[src/rtl/fp16_psum_norm_if.sv]
// fp16_psum_norm_if: handshake bundle around the psum normalizer.
//   in_*  : psum beat from the accumulator (valid/ready), sign/exp/mant
//   out_* : fp16 result toward writeback (valid/ready), data + ovf/udf flags
// slave modport is the normalizer's view; master is the driver/sink side.
interface fp16_psum_norm_if #(
  parameter int IN_MANT_W = 13
);
  logic                 in_valid;
  logic                 in_ready;
  logic                 in_sign;
  logic [4:0]           in_exp;
  logic [IN_MANT_W-1:0] in_mant;
  logic                 out_valid;
  logic                 out_ready;
  logic [15:0]          out_data;
  logic                 out_ovf;
  logic                 out_udf;

  modport slave (
    input  in_valid, in_sign, in_exp, in_mant, out_ready,
    output in_ready, out_valid, out_data, out_ovf, out_udf
  );

  modport master (
    output in_valid, in_sign, in_exp, in_mant, out_ready,
    input  in_ready, out_valid, out_data, out_ovf, out_udf
  );
endinterface

[src/rtl/fp16_psum_norm.sv]
// fp16_psum_norm: normalizes an unnormalized accumulator psum
// (sign, 5b biased exp, IN_MANT_W-bit magnitude with unit at bit 10) into
// IEEE binary16 with round-to-nearest-even, overflow to inf and
// flush-to-zero. Two register stages, valid/ready, full rate.
// Ports:
//   clk, rst_n : clock (rising), async active-low reset
//   io         : fp16_psum_norm_if.slave (in_valid/in_ready/in_sign/in_exp/
//                in_mant, out_valid/out_ready/out_data/out_ovf/out_udf)
// Options:
//   FP16_NORM_SAT_EN : overflow saturates to +/-max finite instead of +/-inf.
// IN_MANT_W must be 12..16; FRAC_W is fixed at 10 for fp16.
module fp16_psum_norm #(
  parameter int IN_MANT_W = 13,
  parameter int FRAC_W    = 10
) (
  input logic             clk,
  input logic             rst_n,
  fp16_psum_norm_if.slave io
);
  localparam int STAGES = 2;
  localparam int PW     = 4;          // leading-one index, up to bit 15
  localparam int SW     = FRAC_W + 2; // carry + hidden + fraction

`ifdef FP16_NORM_SAT_EN
  localparam logic [14:0] OVF_MAG = 15'h7BFF;
`else
  localparam logic [14:0] OVF_MAG = 15'h7C00;
`endif

  logic adv;
  logic [STAGES:1] vld_pipe_q, vld_pipe_d;

  // stage 1
  logic                 s1_sign_q, s1_sign_d;
  logic                 s1_zero_q, s1_zero_d;
  logic [PW-1:0]        s1_p_q, s1_p_d;
  logic signed [6:0]    s1_e_q, s1_e_d;
  logic [IN_MANT_W-1:0] s1_mant_q, s1_mant_d;
  logic [PW-1:0]        lead;

  // stage 2 / outputs
  logic [15:0]          out_data_q, out_data_d;
  logic                 out_ovf_q, out_ovf_d;
  logic                 out_udf_q, out_udf_d;
  logic [PW-1:0]        sh;
  logic [IN_MANT_W-1:0] low_mask;
  logic                 guard, sticky, rnd;
  logic [SW-1:0]        sig;
  logic signed [6:0]    e_fin;
  logic [FRAC_W-1:0]    frac;
  logic                 unused_hidden;

  // Whole pipe stalls together whenever the output register is blocked.
  assign adv          = ~vld_pipe_q[STAGES] | io.out_ready;
  assign io.in_ready  = adv;
  assign io.out_valid = vld_pipe_q[STAGES];
  assign io.out_data  = out_data_q;
  assign io.out_ovf   = out_ovf_q;
  assign io.out_udf   = out_udf_q;

  always_comb begin
    vld_pipe_d = vld_pipe_q;
    s1_sign_d  = s1_sign_q;
    s1_zero_d  = s1_zero_q;
    s1_p_d     = s1_p_q;
    s1_e_d     = s1_e_q;
    s1_mant_d  = s1_mant_q;
    lead       = '0;
    for (int i = 0; i < IN_MANT_W; i++)
      if (io.in_mant[i]) lead = PW'(i);
    if (adv) begin
      vld_pipe_d = {vld_pipe_q[STAGES-1:1], io.in_valid};
      if (io.in_valid) begin
        s1_sign_d = io.in_sign;
        s1_zero_d = (io.in_mant == '0);
        s1_p_d    = lead;
        // exponent of the normalized value before rounding; may go <=0 or >=31
        s1_e_d    = 7'({2'b00, io.in_exp}) + 7'({3'b000, lead}) - 7'(FRAC_W);
        s1_mant_d = io.in_mant;
      end
    end
  end

  always_comb begin
    sh       = '0;
    low_mask = '0;
    guard    = 1'b0;
    sticky   = 1'b0;
    rnd      = 1'b0;
    e_fin    = s1_e_q;
    if (s1_p_q > PW'(FRAC_W)) begin
      sh       = s1_p_q - PW'(FRAC_W);
      guard    = s1_mant_q[sh - PW'(1)];
      low_mask = (IN_MANT_W'(1) << (sh - PW'(1))) - IN_MANT_W'(1);
      sticky   = |(s1_mant_q & low_mask);
      rnd      = guard & (sticky | s1_mant_q[sh]);
      sig      = SW'(s1_mant_q >> sh) + SW'(rnd);
    end else begin
      sig      = SW'(s1_mant_q << (PW'(FRAC_W) - s1_p_q));
    end
    // rounding all-ones up leaves sig = 2.0, whose fraction bits are already 0
    if (sig[SW-1]) e_fin = s1_e_q + 7'sd1;
    frac          = sig[FRAC_W-1:0];
    unused_hidden = sig[FRAC_W]; // implied leading one, not stored in fp16

    out_data_d = out_data_q;
    out_ovf_d  = out_ovf_q;
    out_udf_d  = out_udf_q;
    if (adv) begin
      out_data_d = '0;
      out_ovf_d  = 1'b0;
      out_udf_d  = 1'b0;
      if (vld_pipe_q[1] && !s1_zero_q) begin
        if (e_fin >= 7'sd31) begin
          out_data_d = {s1_sign_q, OVF_MAG};
          out_ovf_d  = 1'b1;
        end else if (e_fin <= 7'sd0) begin
          out_data_d = {s1_sign_q, 15'h0000};
          out_udf_d  = 1'b1;
        end else begin
          out_data_d = {s1_sign_q, e_fin[4:0], frac};
        end
      end
    end
  end

  always_ff @(posedge clk or negedge rst_n) begin
    if (!rst_n) begin
      vld_pipe_q <= '0;
      s1_sign_q  <= 1'b0;
      s1_zero_q  <= 1'b0;
      s1_p_q     <= '0;
      s1_e_q     <= '0;
      s1_mant_q  <= '0;
      out_data_q <= '0;
      out_ovf_q  <= 1'b0;
      out_udf_q  <= 1'b0;
    end else begin
      vld_pipe_q <= vld_pipe_d;
      s1_sign_q  <= s1_sign_d;
      s1_zero_q  <= s1_zero_d;
      s1_p_q     <= s1_p_d;
      s1_e_q     <= s1_e_d;
      s1_mant_q  <= s1_mant_d;
      out_data_q <= out_data_d;
      out_ovf_q  <= out_ovf_d;
      out_udf_q  <= out_udf_d;
    end
  end
endmodule

[src/flat_wrapper.sv]
// flat-port wrapper written by rule: the top's interface ports become plain ports
module fp16_psum_norm_flat 
#(
  parameter int IN_MANT_W = 13,
  parameter int FRAC_W    = 10
)
  (clk, rst_n, io_in_valid, io_in_sign, io_in_exp, io_in_mant, io_out_ready, io_in_ready, io_out_valid, io_out_data, io_out_ovf, io_out_udf);
  fp16_psum_norm_if #(.IN_MANT_W(IN_MANT_W)) io_i ();
  input logic clk;
  input logic rst_n;
  input wire logic [$bits(io_i.in_valid)-1:0] io_in_valid;
  input wire logic [$bits(io_i.in_sign)-1:0] io_in_sign;
  input wire logic [$bits(io_i.in_exp)-1:0] io_in_exp;
  input wire logic [$bits(io_i.in_mant)-1:0] io_in_mant;
  input wire logic [$bits(io_i.out_ready)-1:0] io_out_ready;
  output wire logic [$bits(io_i.in_ready)-1:0] io_in_ready;
  output wire logic [$bits(io_i.out_valid)-1:0] io_out_valid;
  output wire logic [$bits(io_i.out_data)-1:0] io_out_data;
  output wire logic [$bits(io_i.out_ovf)-1:0] io_out_ovf;
  output wire logic [$bits(io_i.out_udf)-1:0] io_out_udf;
  assign io_i.in_valid = io_in_valid;
  assign io_i.in_sign = io_in_sign;
  assign io_i.in_exp = io_in_exp;
  assign io_i.in_mant = io_in_mant;
  assign io_i.out_ready = io_out_ready;
  assign io_in_ready = io_i.in_ready;
  assign io_out_valid = io_i.out_valid;
  assign io_out_data = io_i.out_data;
  assign io_out_ovf = io_i.out_ovf;
  assign io_out_udf = io_i.out_udf;
  fp16_psum_norm #(.IN_MANT_W(IN_MANT_W), .FRAC_W(FRAC_W)) u_core (.clk(clk), .rst_n(rst_n), .io(io_i));
endmodule
[config.mk]
export PLATFORM = asap7
export DESIGN_NAME = fp16_psum_norm_flat
export DESIGN_NICKNAME = d
export VERILOG_FILES = /design/src/rtl/fp16_psum_norm_if.sv /design/src/rtl/fp16_psum_norm.sv /design/src/flat_wrapper.sv
export SDC_FILE = /design/constraint.sdc
export NUM_CORES = 1
export LEC_CHECK = 0
export CELL_PAD_IN_SITES_DETAIL_PLACEMENT = 0
export CELL_PAD_IN_SITES_GLOBAL_PLACEMENT = 1
export CORE_ASPECT_RATIO = 1.2
export CORE_UTILIZATION = 47
export CORNER = BC
export CTS_BUF_LIST = BUFx8_ASAP7_75t_R
export CTS_CLUSTER_DIAMETER = 50
export DETAILED_ROUTE_END_ITERATION = 16
export DONT_BUFFER_PORTS = 1
export GPL_ROUTABILITY_DRIVEN = 0
export PLACE_DENSITY_LB_ADDON = 0.12
export SETUP_SLACK_MARGIN = 15.0
export SLEW_MARGIN = 15
export SYNTH_ARGS = -nofsm -noshare
export SYNTH_HDL_FRONTEND = slang
export SYNTH_SLANG_ARGS = --single-unit
export TNS_END_PERCENT = 50
[constraint.sdc]
# times in ps, capacitances in fF
create_clock -name clk -period 345 [get_ports clk]
set_clock_uncertainty 15 [all_clocks]
set_input_delay 69 -clock clk [delete_from_list [all_inputs] [get_ports clk]]
set_output_delay 69 -clock clk [all_outputs]
set_load 0.5 [all_outputs]
==> run summary <==
port bufs = 0
commonest cells after routing, fill and taps aside = 76 x BUFx3, 57 x AO21x1, 55 x INVx1
DR WL M3 = 694 um
Mean Syn Cell Area = 0.125 um^2
type of origin of the critical path = register
Synth Cell Area = 58.1 um^2
Peak VDD IR = 3.60 mV
drt total wl = 1330 um
Crit path required time = 354 ps
Post-Synthesis Cells = 465
Hold Vio Cnt, Final = 0
clk sink count = 46
path type of the worst min-delay path = in2reg
Fmax = 2830 MHz
CTS Buf Count = 5
Pleak = 39.2 nW
Reg clk slew, reported paths = 15 ps
Die ar. = 172 um^2
core area = 120 um^2
Initial DRC Count = 96
Hold Path Stages = 1
slew margin rel. = 52.8%
async set or reset register ratio after synthesis = 100%
total iterations of the first detailed-routing run = 4
placed cell areas = 67.6 um^2
Critical Path AT = 362 ps
final slew viol count = 0
CP peak stage delay = 54 ps
Most used DFF post-synth = DFFASRHQNx1
largest net degree at the start of global routing = 47
Synth warnings = 1
failing checks = negative setup slack
Total Routing Usage GR = 9.41%
Worst Path Buf+Inv = 3
final worst slack = -8.16 ps
vias in the first global route = 4285
Worst-Margin Slew = 151 ps
Final HPWL DP = 1080 um
Top delay family on crit path = simple AND/OR/NAND/NOR gates
crit end category = register
first-pass GRT wire length = 2090 um
fin crit share = 102%
grt ovf = 0
share of cells above drive strength 1 = 36.4%
WL/cell = 1.99 um
Crit. path cell count = 13
DIE HEIGHT = 14.2 um
crit-path cells = BUFx6f -> BUFx6f -> AND3x1 -> INVx1 -> AND4x1 -> AO32x1 -> AND4x1 -> AND4x1 -> AND4x2 -> OR4x1 -> OR4x1 -> AND4x2 -> AO32x1
min Tclk post-route = 353 ps
Final Instance Area = 69.8 um^2
commonest non-fill, non-tap cell in the layout = BUFx3
routed vias = 4773
Via density = 7.16
I/O Pins = 43
Layout area overhead = 20.1%
synthesis-stage register bit count = 46
Initial Utilization = 48.4%
worst skew pair latency = 38 ps
wire length on M2 = 499 um
Fillers = 703
peak fanout along the critical path = 6
Routed Antenna Nets = 0
post-synth cell types = 44
unrepaired setup endpoints after global routing = true
Die X-Extent = 12.1 um
Residual DRC = 0
worst-case clock buffer depth = 2
Layout Nets = 603
H-Tree Level Count = 2
row cnt = 44
WL M4 = 110 um
Max Cap Violations = 0
Power Total = 0.000990 W
Root Driver = BUFx8
cell area power density = 14200 nW/um^2
Slowest-stage cell, CP = DFFASRHQNx1
crit path kind = reg2reg
CTS tree = built
Register Area = 17.4 um^2
n_diodes = 0
status = complete, but fails checks
Worst R2R Path Depth = 13
Finish-stage setup viols = 16
sequential area share after synthesis = 30.0%
multi-input logic area = 36.0 um^2
most frequent CP cell = AND4x1
cell type report:
class	count	area share [%]
Multi-Input combinational cell	335	51.7
Tap cell	88	3.68
Timing Repair Buffer	86	11.5
Clock inverter	3	0.293
Sequential cell	46	25.0
Clock buffer	5	1.25
Tie cell	46	2.88
Inverter	58	3.74
cell families (layout without fill, tap and decap cells):
logic type	after synthesis	in the layout	share of synthesized area (%)
other	1	46	0.0753
AO/OA/AOI/OAI	163	163	31.0
AND/OR/NAND/NOR	147	148	24.0
adder cells (fa/ha/maj)	4	4	1.15
XOR/XNOR	20	20	5.52
flip-flops	46	46	30.0
buffers and inverters	84	152	8.18
cells in the mapped netlist, types with 2 or more instances:
| master | number | area [um^2] |
|---|---|---|
| AND2x2 | 23 | 2.01 |
| AND3x1 | 19 | 1.66 |
| AND4x1 | 6 | 0.612 |
| AND4x2 | 2 | 0.233 |
| AO21x1 | 57 | 4.99 |
| AO221x1 | 8 | 1.17 |
| AO22x1 | 5 | 0.656 |
| AO32x1 | 21 | 2.45 |
| AOI211x1 | 2 | 0.350 |
| AOI21x1 | 4 | 0.467 |
| BUFx2 | 17 | 1.24 |
| BUFx3 | 5 | 0.437 |
| BUFx4f | 3 | 0.350 |
| DFFASRHQNx1 | 46 | 17.4 |
| FAx1 | 2 | 0.408 |
| INVx1 | 55 | 2.41 |
| INVx2 | 3 | 0.175 |
| MAJx2 | 2 | 0.262 |
| NAND2x1 | 29 | 2.54 |
| NOR2x1 | 24 | 2.10 |
| NOR3x1 | 3 | 0.481 |
| OA211x2 | 19 | 2.22 |
| OA21x2 | 25 | 2.55 |
| OA22x2 | 2 | 0.292 |
| OAI21x1 | 10 | 1.17 |
| OAI22x1 | 5 | 0.729 |
| OR2x2 | 11 | 0.962 |
| OR3x1 | 17 | 1.49 |
| OR4x1 | 6 | 0.612 |
| OR5x1 | 2 | 0.233 |
| XNOR2x2 | 13 | 2.08 |
| XOR2x2 | 7 | 1.12 |
sequential cells by signal, summed over array words and instances, names as in the netlist:
register            cells
u_core.io.out_data     16
u_core.s1_zero_q        1
u_core.io.out_udf       1
u_core.s1_mant_q       13
u_core.vld_pipe_q       2
u_core.s1_p_q           4
u_core.s1_e_q           7
u_core.io.out_ovf       1
u_core.s1_sign_q        1
per-stage QoR:
| stage | setup WS [ps] | cells | util, % | hold slack [ps] | setup TNS (ps) |
|---|---|---|---|---|---|
| 3_5_place_dp | -15.7 | 649 | 56.4 | 22.1 | -189 |
| 4_1_cts | -6.10 | 667 | 58.1 | 15.6 | -70.6 |
| 6_report | -8.16 | 667 | 58.2 | 16.0 | -99.9 |
| 2_1_floorplan | -14.0 | 510 | - | 21.0 | -185 |
| 3_3_place_gp | -12.9 | 649 | 56.4 | 22.1 | -110 |
| 5_1_grt | -15.6 | 667 | 58.2 | 14.4 | -220 |
what timing repair did:
action	4_1_cts	5_1_grt
endpoints found under the setup margin	17	17
gates resized for setup	3	4
setup buffers	6	0
hold endpoints to repair	46	0
cloned	3	0
hold buffers	1	0
pin swaps	16	12
worst paths after layout:
check / from / end / slack (ps)
setup / recovery: u_core.s1_p_q[0] / u_core.io.out_data[7] / -8
hold / removal: io_in_sign / u_core.s1_sign_q / 16
setup reg to reg: u_core.s1_p_q[0] / u_core.io.out_data[7] / -8
hold reg to reg: u_core.vld_pipe_q[1] / u_core.vld_pipe_q[2] / 23
max in group asynchronous: rst_n / u_core.io.out_data[0] / 242
min in group asynchronous: rst_n / u_core.s1_zero_q / 39
power by group:
part           internal (W)  switching, W  leakage (nW)
Combinational      0.000328      0.000281          33.2
Clock             0.0000698     0.0000692         0.892
Sequential         0.000207     0.0000357          5.14
Total              0.000604      0.000386          39.2
per-layer routing:
metal  vias to the layer above  part of all wire [%]  global-route usage, %
M4                          23                   8.3                   2.17
M5                           0                   1.8                   1.94
M3                         256                    52                   20.6
M6                           0                     0                      0
M2                        2662                    38                   20.6
M1                        1832                     -                      -
M7                           -                     0                      0
(Power assumes the default switching activity.)
